Note: the PDK is modified. The flow below ran on ASAP7 with modified .lib files, in which the cells' delays, pin capacitances and power were randomly rescaled. The results are therefore not those of the original ASAP7. The other PDK files (.lef, .gds, wire RC) are unchanged.

===== src/rtl/sha256_w_sched_ctrl.sv =====
// SHA-256 message-schedule sequencer: loads a 512-bit block into a 16-word sliding
// window and streams W[0..63] under valid/ready, expanding one word per transfer.
module sha256_w_sched_ctrl (
  input  logic         CLK,
  input  logic         RST,
  input  logic         start,
  input  logic         abort,
  input  logic [511:0] block_in,
  input  logic         w_ready,
  output logic         w_valid,
  output logic [31:0]  w_out,
  output logic [5:0]   w_index,
  output logic         busy,
  output logic         done
);

  typedef enum logic {IDLE, RUN} state_t;

  state_t      state, state_nxt;
  logic [31:0] win [16];
  logic [5:0]  idx;
  logic        xfer, load, last;

  function automatic logic [31:0] rotr(input logic [31:0] x, input int unsigned n);
    rotr = (x >> n) | (x << (32 - n));
  endfunction

  function automatic logic [31:0] sig0(input logic [31:0] x);
    sig0 = rotr(x, 7) ^ rotr(x, 18) ^ (x >> 3);
  endfunction

  function automatic logic [31:0] sig1(input logic [31:0] x);
    sig1 = rotr(x, 17) ^ rotr(x, 19) ^ (x >> 10);
  endfunction

  assign xfer = (state == RUN) && w_ready;
  assign load = (state == IDLE) && start && !abort;
  assign last = xfer && (idx == 6'd63);

  always_ff @(posedge CLK or posedge RST) begin
    if (RST) state <= IDLE;
    else     state <= state_nxt;
  end

  always_comb begin
    state_nxt = state;
    case (state)
      IDLE: if (load) state_nxt = RUN;
      RUN:  if (abort || last) state_nxt = IDLE;
      default: state_nxt = IDLE;
    endcase
  end

  always_comb begin
    busy    = 1'b0;
    w_valid = 1'b0;
    if (state == RUN) begin
      busy    = 1'b1;
      w_valid = 1'b1;
    end
  end

  // Window slides on every accepted word; win[15] receives W[t+16] from the recurrence.
  always_ff @(posedge CLK or posedge RST) begin
    if (RST) begin
      for (int i = 0; i < 16; i++) win[i] <= '0;
    end else if (load) begin
      for (int i = 0; i < 16; i++) win[i] <= block_in[511 - 32*i -: 32];
    end else if (xfer) begin
      for (int i = 0; i < 15; i++) win[i] <= win[i+1];
      win[15] <= sig1(win[14]) + win[9] + sig0(win[1]) + win[0];
    end
  end

  always_ff @(posedge CLK or posedge RST) begin
    if (RST) begin
      idx  <= '0;
      done <= 1'b0;
    end else begin
      done <= last && !abort;
      if (abort || load) idx <= '0;
      else if (xfer)     idx <= idx + 6'd1;
    end
  end

  assign w_out   = win[0];
  assign w_index = idx;

endmodule


===== config.mk =====
export PLATFORM = asap7
export DESIGN_NAME = sha256_w_sched_ctrl
export DESIGN_NICKNAME = d
export VERILOG_FILES = /design/src/rtl/sha256_w_sched_ctrl.sv
export SDC_FILE = /design/constraint.sdc
export NUM_CORES = 2
export LEC_CHECK = 0
export ABC_AREA = 1
export BUFFER_PORTS_ARGS = -buffer_cell BUFx4_ASAP7_75t_R
export CAP_MARGIN = 20
export CORE_AREA = 1 1 29.2 29.4
export CORNER = TC
export CTS_CLUSTER_SIZE = 20
export DETAILED_ROUTE_END_ITERATION = 10
export DIE_AREA = 0 0 30.2 30.4
export HOLD_SLACK_MARGIN = 8.0
export PLACE_DENSITY = 0.79
export SETUP_SLACK_MARGIN = 30.0
export SLEW_MARGIN = 40
export SYNTH_ARGS = -nofsm -noshare
export SYNTH_HDL_FRONTEND = slang
export SYNTH_SLANG_ARGS = --single-unit
export TC_NLDM_LIB_FILES = /design/modified/asap7sc7p5t_AO_RVT_TT_nldm_211120.lib /design/modified/asap7sc7p5t_INVBUF_RVT_TT_nldm_220122.lib /design/modified/asap7sc7p5t_OA_RVT_TT_nldm_211120.lib /design/modified/asap7sc7p5t_SIMPLE_RVT_TT_nldm_211120.lib /design/modified/asap7sc7p5t_SEQ_RVT_TT_nldm_220123.lib

===== constraint.sdc =====
# times in ps, capacitances in fF
create_clock -name CLK -period 2010 [get_ports CLK]
set_input_delay 201 -clock CLK [delete_from_list [all_inputs] [get_ports CLK]]
set_output_delay 201 -clock CLK [all_outputs]
set_load 3 [all_outputs]

===== asap7_excerpts/config.mk =====
# Excerpt of asap7/config.mk
# A value set with ?= is a default, which the design's own settings replace.
export DONT_USE_CELLS          = *x1p*_ASAP7* *xp*_ASAP7*
export DONT_USE_CELLS          += SDF* ICG*
export MIN_ROUTING_LAYER       ?= M2
export MIN_CLK_ROUTING_LAYER   ?= M4
export MAX_ROUTING_LAYER       ?= M7

===== asap7_excerpts/tech.lef =====
# Excerpt of asap7/lef/asap7_tech_1x_201209.lef
LAYER M2
  TYPE ROUTING ;
  DIRECTION HORIZONTAL ;
  WIDTH 0.018 ;
  PITCH 0.045 0.036 ;
END M2
LAYER M3
  TYPE ROUTING ;
  DIRECTION VERTICAL ;
  PITCH 0.036 ;
  WIDTH 0.018 ;
END M3
LAYER M4
  TYPE ROUTING ;
  DIRECTION HORIZONTAL ;
  PITCH 0.048 ;
  WIDTH 0.024 ;
END M4
LAYER M5
  TYPE ROUTING ;
  DIRECTION VERTICAL ;
  PITCH 0.048 ;
  WIDTH 0.024 ;
END M5
LAYER M6
  TYPE ROUTING ;
  DIRECTION HORIZONTAL ;
  PITCH 0.064 ;
  WIDTH 0.032 ;
END M6
LAYER M7
  TYPE ROUTING ;
  DIRECTION VERTICAL ;
  PITCH 0.064 ;
  WIDTH 0.032 ;
  TYPE ROUTING ;
  DIRECTION VERTICAL ;
END M7
# Excerpt of asap7/lef/asap7sc7p5t_28_R_1x_220121a.lef
SITE asap7sc7p5t
  CLASS CORE ;
  SIZE 0.054 BY 0.270 ;
END asap7sc7p5t

===== asap7_excerpts/setRC.tcl =====
# Excerpt of asap7/setRC.tcl
# Resistance in kohm and capacitance in fF, per um of wire. Final timing uses extracted values instead.
set_layer_rc -layer M2 -resistance 4.62311E-02 -capacitance 1.84542E-01
set_layer_rc -layer M3 -resistance 3.63251E-02 -capacitance 1.53955E-01
set_layer_rc -layer M4 -resistance 2.03083E-02 -capacitance 1.89434E-01
set_layer_rc -layer M5 -resistance 1.93005E-02 -capacitance 1.71593E-01
set_layer_rc -layer M6 -resistance 1.18619E-02 -capacitance 1.76146E-01
set_layer_rc -layer M7 -resistance 1.25311E-02 -capacitance 1.47030E-01
set_wire_rc -signal -resistance 3.23151E-02 -capacitance 1.73323E-01
set_wire_rc -clock -resistance 5.13971E-02 -capacitance 1.44549E-01

===== asap7_excerpts/modified/cells.lib =====
/* Modified .lib (not the original ASAP7 values) */
/* An excerpt, not the whole library; the values are the modified ones that the flow read. It holds,
   for a selection of cell families, the type with the most total area after synthesis. Some cells
   of the worst setup path after synthesis are included. Delay tables are given for some arcs of
   that path, cut to the rows and columns near its slews and loads. Where several tables fit an
   arc's edges, the slowest sets its delay; tables that set no delay on this path are left out. The
   other tables are samples, cut to their first index points. Units and nominal conditions, the same
   in each file, are given once. Everything else is left out. */
/* /design/modified/asap7sc7p5t_AO_RVT_TT_nldm_211120.lib (modified) */
library (asap7sc7p5t_AO_RVT_TT_nldm_211120) {
  delay_model : table_lookup;
  capacitive_load_unit (1,ff);
  leakage_power_unit : "1pW";
  time_unit : "1ps";
  voltage_unit : "1V";
  nom_voltage : 0.7;
  lu_table_template (delay_template_7x7_x1) {
    variable_1 : input_net_transition;
    variable_2 : total_output_net_capacitance;
  }
  power_lut_template (power_template_7x7_x1) {
    variable_1 : input_transition_time;
    variable_2 : total_output_net_capacitance;
  }
  cell (AO21x1_ASAP7_75t_R) {
    area : 0.08748;
    leakage_power () {
      value : 101.92;
    }
    pin (Y) {
      direction : output;
      function : "(A1 * A2) + (B)";
      internal_power () {
        related_pin : "B";
        when : "(!A1 * !A2)";
        rise_power (power_template_7x7_x1) {
          index_1 ("5, 10, 20");
          index_2 ("0.72, 1.44, 2.88");
          values ( \
            "0.0616539, 0.0641269, 0.0661515", \
            "0.0591163, 0.0614496, 0.0635486", \
            "0.05663, 0.0585964, 0.0612452" \
          );
        }
      }
    }
    pin (A1) {
      direction : input;
      capacitance : 0.617188;
    }
    pin (A2) {
      direction : input;
      capacitance : 0.632722;
    }
    pin (B) {
      direction : input;
      capacitance : 0.633518;
    }
  }
  cell (AOI21x1_ASAP7_75t_R) {
    area : 0.11664;
    pin (Y) {
      direction : output;
      function : "(!A1 * !B) + (!A2 * !B)";
      timing () {
        related_pin : "A2";
        timing_sense : negative_unate;
        timing_type : combinational;
        cell_fall (delay_template_7x7_x1) {
          index_1 ("10, 20");
          index_2 ("0.72, 1.44, 2.88");
          values ( \
            "5.14399, 6.34934, 8.71348", \
            "6.24999, 7.616, 10.0895" \
          );
        }
      }
    }
    pin (A1) {
      direction : input;
      capacitance : 1.2349;
    }
    pin (A2) {
      direction : input;
      capacitance : 1.06925;
    }
    pin (B) {
      direction : input;
      capacitance : 1.25915;
    }
  }
}
/* /design/modified/asap7sc7p5t_INVBUF_RVT_TT_nldm_220122.lib (modified) */
library (asap7sc7p5t_INVBUF_RVT_TT_nldm_211120) {
  lu_table_template (delay_template_7x7_x1) {
    variable_1 : input_net_transition;
    variable_2 : total_output_net_capacitance;
  }
  cell (BUFx2_ASAP7_75t_R) {
    area : 0.0729;
    leakage_power () {
      value : 99.591;
    }
    pin (Y) {
      direction : output;
      function : "A";
      timing () {
        related_pin : "A";
        timing_sense : positive_unate;
        timing_type : combinational;
        cell_rise (delay_template_7x7_x1) {
          index_1 ("5, 10, 20");
          index_2 ("1.44, 2.88");
          values ( \
            "15.0824, 18.0353", \
            "16.6656, 19.5565", \
            "19.5428, 22.4532" \
          );
        }
      }
    }
    pin (A) {
      direction : input;
      capacitance : 0.731962;
    }
  }
  cell (INVx1_ASAP7_75t_R) {
    area : 0.04374;
    leakage_power () {
      value : 45.0197;
    }
    pin (Y) {
      direction : output;
      function : "!A";
      timing () {
        related_pin : "A";
        timing_sense : negative_unate;
        timing_type : combinational;
        cell_fall (delay_template_7x7_x1) {
          index_1 ("10, 20");
          index_2 ("1.44, 2.88");
          values ( \
            "9.14364, 13.3531", \
            "12.0369, 16.5615" \
          );
        }
      }
    }
    pin (A) {
      direction : input;
      capacitance : 0.650924;
    }
  }
}
/* /design/modified/asap7sc7p5t_OA_RVT_TT_nldm_211120.lib (modified) */
library (asap7sc7p5t_OA_RVT_TT_nldm_211120) {
  lu_table_template (delay_template_7x7_x1) {
    variable_1 : input_net_transition;
    variable_2 : total_output_net_capacitance;
  }
  power_lut_template (power_template_7x7_x1) {
    variable_1 : input_transition_time;
    variable_2 : total_output_net_capacitance;
  }
  cell (OAI21x1_ASAP7_75t_R) {
    area : 0.11664;
    pin (Y) {
      direction : output;
      function : "(!A1 * !A2) + (!B)";
      timing () {
        related_pin : "A2";
        timing_sense : negative_unate;
        timing_type : combinational;
        cell_rise (delay_template_7x7_x1) {
          index_1 ("5, 10, 20");
          index_2 ("0.72, 1.44");
          values ( \
            "7.0259, 8.95444", \
            "7.94981, 9.88373", \
            "9.62764, 11.7019" \
          );
        }
      }
    }
    pin (A1) {
      direction : input;
      capacitance : 1.26814;
    }
    pin (A2) {
      direction : input;
      capacitance : 1.08585;
    }
    pin (B) {
      direction : input;
      capacitance : 1.42579;
    }
  }
  cell (OAI22x1_ASAP7_75t_R) {
    area : 0.1458;
    leakage_power () {
      value : 109.085;
    }
    pin (Y) {
      direction : output;
      function : "(!A1 * !A2) + (!B1 * !B2)";
      internal_power () {
        related_pin : "B2";
        when : "(!A1 * A2 * !B1)";
        rise_power (power_template_7x7_x1) {
          index_1 ("5, 10, 20");
          index_2 ("0.72, 1.44, 2.88");
          values ( \
            "0.402024, 0.402902, 0.404532", \
            "0.39566, 0.395813, 0.400199", \
            "0.390299, 0.392418, 0.395147" \
          );
        }
      }
    }
    pin (A1) {
      direction : input;
      capacitance : 1.22011;
    }
    pin (A2) {
      direction : input;
      capacitance : 1.37735;
    }
    pin (B1) {
      direction : input;
      capacitance : 1.11577;
    }
    pin (B2) {
      direction : input;
      capacitance : 1.27884;
    }
  }
}
/* /design/modified/asap7sc7p5t_SIMPLE_RVT_TT_nldm_211120.lib (modified) */
library (asap7sc7p5t_SIMPLE_RVT_TT_nldm_211120) {
  lu_table_template (delay_template_7x7_x1) {
    variable_1 : input_net_transition;
    variable_2 : total_output_net_capacitance;
  }
  cell (AND2x2_ASAP7_75t_R) {
    area : 0.08748;
    leakage_power () {
      value : 76.3909;
    }
    pin (Y) {
      direction : output;
      function : "(A * B)";
      timing () {
        related_pin : "B";
        timing_sense : positive_unate;
        timing_type : combinational;
        cell_fall (delay_template_7x7_x1) {
          index_1 ("5, 10, 20, 40");
          index_2 ("1.44, 2.88");
          values ( \
            "12.1649, 14.1453", \
            "13.2467, 15.2381", \
            "15.5984, 17.5769", \
            "19.7329, 21.78" \
          );
        }
      }
    }
    pin (A) {
      direction : input;
      capacitance : 0.671823;
    }
    pin (B) {
      direction : input;
      capacitance : 0.731588;
    }
  }
  cell (FAx1_ASAP7_75t_R) {
    area : 0.20412;
    leakage_power () {
      value : 127.313;
    }
    pin (CON) {
      direction : output;
      function : "(!A * !B) + (!A * !CI) + (!B * !CI)";
    }
    pin (SN) {
      direction : output;
      function : "(A * B * !CI) + (A * !B * CI) + (!A * B * CI) + (!A * !B * !CI)";
      timing () {
        related_pin : "CI";
        timing_sense : positive_unate;
        timing_type : combinational;
        when : "(A * !B)";
        cell_rise (delay_template_7x7_x1) {
          index_1 ("5, 10, 20, 40");
          index_2 ("1.44, 2.88");
          values ( \
            "35.4145, 54.5386", \
            "36.5186, 55.6985", \
            "38.8568, 57.9619", \
            "43.3739, 62.7865" \
          );
        }
      }
    }
    pin (A) {
      direction : input;
      capacitance : 2.19235;
    }
    pin (B) {
      direction : input;
      capacitance : 2.39605;
    }
    pin (CI) {
      direction : input;
      capacitance : 1.79335;
    }
  }
  cell (NAND2x1_ASAP7_75t_R) {
    area : 0.08748;
    leakage_power () {
      value : 76.6378;
    }
    pin (Y) {
      direction : output;
      function : "(!A) + (!B)";
      timing () {
        related_pin : "A";
        timing_sense : negative_unate;
        timing_type : combinational;
        cell_rise (delay_template_7x7_x1) {
          index_1 ("5, 10, 20");
          index_2 ("0.72, 1.44, 2.88");
          values ( \
            "9.96202, 12.8076, 18.3579", \
            "11.6088, 14.5478, 20.0796", \
            "15.1207, 18.0043, 23.6046" \
          );
        }
      }
    }
    pin (A) {
      direction : input;
      capacitance : 1.35655;
    }
    pin (B) {
      direction : input;
      capacitance : 1.35675;
    }
  }
  cell (NOR2x1_ASAP7_75t_R) {
    area : 0.08748;
    leakage_power () {
      value : 34.4664;
    }
    pin (Y) {
      direction : output;
      function : "(!A * !B)";
      timing () {
        related_pin : "A";
        timing_sense : negative_unate;
        timing_type : combinational;
        cell_rise (delay_template_7x7_x1) {
          index_1 ("5, 10");
          index_2 ("0.72, 1.44, 2.88");
          values ( \
            "9.4011, 12.243, 17.8417", \
            "10.9242, 13.7885, 19.4163" \
          );
        }
      }
    }
    pin (A) {
      direction : input;
      capacitance : 1.27173;
    }
    pin (B) {
      direction : input;
      capacitance : 1.29182;
    }
  }
  cell (OR3x1_ASAP7_75t_R) {
    area : 0.08748;
    leakage_power () {
      value : 62.2355;
    }
    pin (Y) {
      direction : output;
      function : "(A) + (B) + (C)";
      timing () {
        related_pin : "A";
        timing_sense : positive_unate;
        timing_type : combinational;
        cell_rise (delay_template_7x7_x1) {
          index_1 ("5, 10");
          index_2 ("0.72, 1.44");
          values ( \
            "9.71243, 11.9464", \
            "10.9357, 13.1655" \
          );
        }
      }
    }
    pin (A) {
      direction : input;
      capacitance : 0.621084;
    }
    pin (B) {
      direction : input;
      capacitance : 0.580715;
    }
    pin (C) {
      direction : input;
      capacitance : 0.581015;
    }
  }
  cell (TIEHIx1_ASAP7_75t_R) {
    area : 0.04374;
    leakage_power () {
      value : 0.552405;
    }
    pin (H) {
      direction : output;
      function : "1";
    }
  }
  cell (XOR2x2_ASAP7_75t_R) {
    area : 0.16038;
    leakage_power () {
      value : 124.433;
    }
    pin (Y) {
      direction : output;
      function : "(A * !B) + (!A * B)";
      timing () {
        related_pin : "A";
        timing_sense : negative_unate;
        timing_type : combinational;
        when : "B";
        cell_rise (delay_template_7x7_x1) {
          index_1 ("5, 10, 20");
          index_2 ("1.44, 2.88");
          values ( \
            "27.9848, 31.3009", \
            "29.4043, 32.7146", \
            "32.2371, 35.512" \
          );
        }
      }
    }
    pin (A) {
      direction : input;
      capacitance : 1.23392;
    }
    pin (B) {
      direction : input;
      capacitance : 1.30252;
    }
  }
}
/* /design/modified/asap7sc7p5t_SEQ_RVT_TT_nldm_220123.lib (modified) */
library (asap7sc7p5t_SEQ_RVT_TT_nldm_220123) {
  lu_table_template (delay_template_7x7) {
    variable_1 : input_net_transition;
    variable_2 : total_output_net_capacitance;
  }
  power_lut_template (passive_power_template_7x1) {
    variable_1 : input_transition_time;
  }
  cell (DFFASRHQNx1_ASAP7_75t_R) {
    area : 0.37908;
    leakage_power () {
      value : 138.506;
    }
    pin (QN) {
      direction : output;
      function : "IQN";
      timing () {
        related_pin : "CLK";
        timing_sense : non_unate;
        timing_type : rising_edge;
        cell_fall (delay_template_7x7) {
          index_1 ("5, 10");
          index_2 ("5.76, 11.52");
          values ( \
            "77.4195, 98.1696", \
            "79.0795, 99.8342" \
          );
        }
      }
    }
    pin (CLK) {
      direction : input;
      capacitance : 0.523076;
      internal_power () {
        when : "(!D * !RESETN * !SETN * !QN)";
        rise_power (passive_power_template_7x1) {
          index_1 ("5, 10");
          values ( \
            "0.168219, 0.166388" \
          );
        }
      }
    }
    pin (D) {
      direction : input;
      capacitance : 0.634697;
    }
    pin (RESETN) {
      direction : input;
      capacitance : 0.835963;
    }
    pin (SETN) {
      direction : input;
      capacitance : 1.21978;
    }
    ff (IQN,IQNN) {
      clear : "!SETN";
      clocked_on : "CLK";
      next_state : "!D";
      preset : "!RESETN";
    }
  }
}

The following results are with the modified .lib, not the original.
Cells and area after synthesis, for the excerpt's cell types
{"lib_cell": "DFFASRHQNx1", "n": 520, "total_area_um2": 197.122}
{"lib_cell": "OAI22x1", "n": 379, "total_area_um2": 55.258}
{"lib_cell": "AO21x1", "n": 561, "total_area_um2": 49.076}
{"lib_cell": "NOR2x1", "n": 401, "total_area_um2": 35.079}
{"lib_cell": "XOR2x2", "n": 142, "total_area_um2": 22.774}
{"lib_cell": "AOI21x1", "n": 116, "total_area_um2": 13.530}
{"lib_cell": "FAx1", "n": 62, "total_area_um2": 12.655}
{"lib_cell": "BUFx2", "n": 163, "total_area_um2": 11.883}
{"lib_cell": "OAI21x1", "n": 82, "total_area_um2": 9.564}
{"lib_cell": "AND2x2", "n": 100, "total_area_um2": 8.748}
{"lib_cell": "INVx1", "n": 172, "total_area_um2": 7.523}
{"lib_cell": "OR3x1", "n": 15, "total_area_um2": 1.312}
{"lib_cell": "NAND2x1", "n": 3, "total_area_um2": 0.262}
{"lib_cell": "TIEHIx1", "n": 1, "total_area_um2": 0.044}
{"lib_cell": "types not in the excerpt (20)", "n": 287, "total_area_um2": 31.609}
{"lib_cell": "all cells", "n": 3004, "total_area_um2": 456.441}

Worst setup path after synthesis, arc by arc
OpenSTA, ideal clock, no wires.
{"block": "synth_launch", "path_kind": "reg2reg", "launch_clock_arrival_ps": 0.0}
{"lib_cell": "DFFASRHQNx1", "arc": "CLK -> QN", "edges": "rise -> fall", "input_transition_ps": 0.0, "load_cap_fF": 6.17, "arc_delay_ps": 77.2}
{"lib_cell": "XOR2x2", "arc": "A -> Y", "edges": "fall -> fall", "input_transition_ps": 56.6, "load_cap_fF": 1.23, "arc_delay_ps": 35.6}
{"lib_cell": "XOR2x2", "arc": "A -> Y", "edges": "fall -> rise", "input_transition_ps": 10.7, "load_cap_fF": 1.79, "arc_delay_ps": 30.4}
{"lib_cell": "FAx1", "arc": "CI -> SN", "edges": "rise -> rise", "input_transition_ps": 13.1, "load_cap_fF": 2.40, "arc_delay_ps": 50.0}
{"lib_cell": "FAx1", "arc": "B -> SN", "edges": "rise -> fall", "input_transition_ps": 59.2, "load_cap_fF": 2.94, "arc_delay_ps": 71.8}
{"lib_cell": "XOR2x2", "arc": "A -> Y", "edges": "fall -> fall", "input_transition_ps": 50.0, "load_cap_fF": 1.40, "arc_delay_ps": 34.5}
{"lib_cell": "AND2x2", "arc": "B -> Y", "edges": "fall -> fall", "input_transition_ps": 11.0, "load_cap_fF": 1.92, "arc_delay_ps": 14.1}
{"lib_cell": "AO21x1", "arc": "A2 -> Y", "edges": "fall -> fall", "input_transition_ps": 7.4, "load_cap_fF": 3.15, "arc_delay_ps": 16.3}
{"lib_cell": "AO21x1", "arc": "A1 -> Y", "edges": "fall -> fall", "input_transition_ps": 14.5, "load_cap_fF": 3.73, "arc_delay_ps": 19.3}
{"lib_cell": "AO21x1", "arc": "A1 -> Y", "edges": "fall -> fall", "input_transition_ps": 16.6, "load_cap_fF": 4.49, "arc_delay_ps": 21.1}
{"lib_cell": "AOI21x1", "arc": "A2 -> Y", "edges": "fall -> rise", "input_transition_ps": 19.4, "load_cap_fF": 2.34, "arc_delay_ps": 11.7}
{"lib_cell": "INVx1", "arc": "A -> Y", "edges": "rise -> fall", "input_transition_ps": 16.1, "load_cap_fF": 2.01, "arc_delay_ps": 12.7}
{"lib_cell": "AOI21x1", "arc": "A2 -> Y", "edges": "fall -> rise", "input_transition_ps": 15.3, "load_cap_fF": 1.07, "arc_delay_ps": 8.2}
{"lib_cell": "AOI21x1", "arc": "A2 -> Y", "edges": "rise -> fall", "input_transition_ps": 10.9, "load_cap_fF": 0.73, "arc_delay_ps": 5.3}
{"lib_cell": "AND2x2", "arc": "B -> Y", "edges": "fall -> fall", "input_transition_ps": 9.4, "load_cap_fF": 1.09, "arc_delay_ps": 12.6}
{"lib_cell": "OAI21x1", "arc": "A2 -> Y", "edges": "fall -> rise", "input_transition_ps": 5.7, "load_cap_fF": 0.63, "arc_delay_ps": 6.9}
{"block": "synth_path_end", "arrival_time_ps": 427.7, "required_time_ps": 1991.8, "path_slack_ps": 1564.0}

The following results are with the modified .lib, not the original.
==> qor.yml <==
async_flop_share_pct: 100.0
ctsHoldBuffers: 0
fin_crit_sh_pct: 34.15
numCtsBuffers: 29
grt_pass1_wl_microns: 18930
synth_ff_type: "DFFASRHQNx1"
htree_levels: 1
routed_via_density: 8.215
drtIter0Drc: 1045
clockRootBuffer: "BUFx8"
postCtsSetupBuffers: 0
fmax_mhz: 1457
slew_headroom_pct: 35.69
grt_max_degree: 154
final_cell_mix: "AO21x1, BUFx4, DFFASRHQNx1, TIEHIx1, NOR2x1"
grt_pass1_vias: 29729
tritoncts: "done"
portBuffers: 557
path_class: "input pin to flip-flop"
hp-class: "flip-flop to flip-flop"
clk_latency_ps: 102
r2r.worst_path.cells: 12
yosys_warnings: 1
drive_gt1_share_pct: 26.29
core_sq_um: 790.0
reg2reg_slack_ps: 1378
crit_chain: "BUFx4 -> INVx2 -> AND2x4 -> BUFx24 -> NOR2x2 -> BUFx6f -> INVx11 -> BUFx24 -> BUFx10 -> BUFx24 -> BUFx10 -> BUFx24 -> OAI22x1"
ys_ff_latch: 520
syn-cell-area_sq_um: 456.4
finalWirelength_microns: 13430
maxSlewViolCount: 0
drc_errors: 0
cp_max_fo: 68
num_vias: 34355
fin_nets: 4501
gp_congestion: 0.6527
ios: 558
outcome: "completed"
die_y_microns: 30.40
cts.sinks: 520
gr-total-overflow: 0
worstMarginPinSlew_ps: 205.8
syn_to_final_growth_pct: 20.88
hold_viol: 0
fillers: 4082
dr.pass1.iters: 4
cp-start-kind: "input pin"
clk_pin_slew_ps: 16
dp_hpwl_microns: 10360
synth.distinct_cells: 34
worst-path-stages: 13
layout_commonest_cell: "AO21x1"
die_w_microns: 30.20
crit_slowest_cell: "BUFx24"
path_buf_inv: 10
setup_viol: 0
avgSynthCellArea_sq_um: 0.1519
grt_use_total_pct: 16.98
die_area_sq_um: 918.1
fin_skew_ps: 12.79
cts_resized: 0
max_stage_delay_ps: 48
holdWs_ps: 50.02
worst_ep_required_time_ps: 2079
crit_top_cell: "BUFx24"
wl_per_cell_microns: 3.212
critPathTopFamily: "buffers and inverters"
antenna_cells: 0
fin_cells: 4182
dp_cells: 4126
cts.path.max_buffers: 3
arrival_ps: 756
endpoint_kind: "flip-flop"
num_rows: 104
hold_depth: 2
cap_violations: 0
ys_seq_area_share_pct: 43.19
ant_nets: 0
initial_core_util_pct: 57.78
rsz0062_at_grt: "false"
fin_setup_tns_ps: 0
period_needed_ps: 686.5
syn_inst: 3004
==> state kept, by name, indices dropped and copies added (netlist names) <==
| signal | flops |
|---|---|
| done | 1 |
| state | 1 |
| w_index | 6 |
| w_out | 32 |
| win | 480 |
==> cell type report <==
cell class	instances	area, sq um	area share (%)
inverters	176	8.034	1.456
flip-flops and latches	520	197.1	35.73
multi-input cells	2048	229.8	41.65
repair buffers	627	77.14	13.98
well taps	261	7.611	1.379
clock buffers	29	8.865	1.607
clock inverters	1	0.4082	0.07399
tie cells	520	22.74	4.122
==> cell families after synthesis <==
group                      Yosys count  synth area share (%)
AOI/OAI and AO/OA                 1280                 31.59
and+or+nand+nor                    556                 10.71
DFF                                520                 43.19
buffers and inverters              435                 6.456
xor gates and xnor gates           150                 5.274
adders and majority gates           62                 2.773
other                                1              0.009583
==> through the flow <==
| step | util, % | worst slack (ps) | cell area [sq um] |
|---|---|---|---|
| finish | 69.84 | 1324 | 551.7 |
| global route | 69.84 | 1318 | 551.7 |
| CTS | 68.56 | 1277 | 541.6 |
| detailed placement | 67.39 | 1181 | 532.3 |
| global placement | 66.48 | 1116 | 525.2 |
| floorplan | - | 328.7 | 479.1 |
==> final timing paths <==
kind / from / end
setup reg to reg: state / win[373]
hold reg to reg: win[232] / win[264]
max in group asynchronous: RST / win[20]
min in group asynchronous: RST / win[445]
setup / recovery: abort / win[373]
hold / removal: win[232] / win[264]
==> layer usage <==
metal / track usage, % / part of all wire [%] / wire [microns] / vias up
M7: 0 / 0 / 0 / -
M6: 0 / 0.045 / 6 / 0
M5: 5.238 / 5.3 / 714 / 16
M4: 5.560 / 15 / 2064 / 430
M3: 33.54 / 48 / 6480 / 3159
M2: 39.56 / 31 / 4165 / 19218
M1: - / - / - / 11532
==> Yosys cell counts, types with 3 or more instances <==
cell type / number / area share [%]
FAx1: 62 / 2.8
BUFx3: 60 / 1.1
INVx1: 172 / 1.6
XOR2x2: 142 / 5.0
BUFx2: 163 / 2.6
XNOR2x2: 7 / 0.25
AND3x1: 29 / 0.56
OR3x1: 15 / 0.29
DFFASRHQNx1: 520 / 43
AO221x1: 21 / 0.67
AOI211x1: 3 / 0.11
AOI22x1: 4 / 0.13
OAI22x1: 379 / 12
AOI21x1: 116 / 3.0
AND2x2: 100 / 1.9
OR2x2: 3 / 0.057
AO21x1: 561 / 11
BUFx4f: 24 / 0.61
BUFx6f: 12 / 0.38
OAI21x1: 82 / 2.1
AO211x2: 7 / 0.36
NAND2x1: 3 / 0.057
AND2x4: 3 / 0.096
NOR2x1: 401 / 7.7
OA21x2: 104 / 2.3
==> worst reg2reg max path, stage delays in order (launching register included) <==
cell and delay, ps:
DFFASRHQNx1 77, AND2x4 29, AND2x4 27, BUFx24 36, NOR2x2 57, BUFx6f 33, INVx11 22, BUFx24 38
BUFx10 35, BUFx24 76, BUFx10 68, BUFx24 34, OAI22x1 74
Power is not shown: default switching activity piles up to over one toggle a cycle in this logic, so the estimate is an artifact.
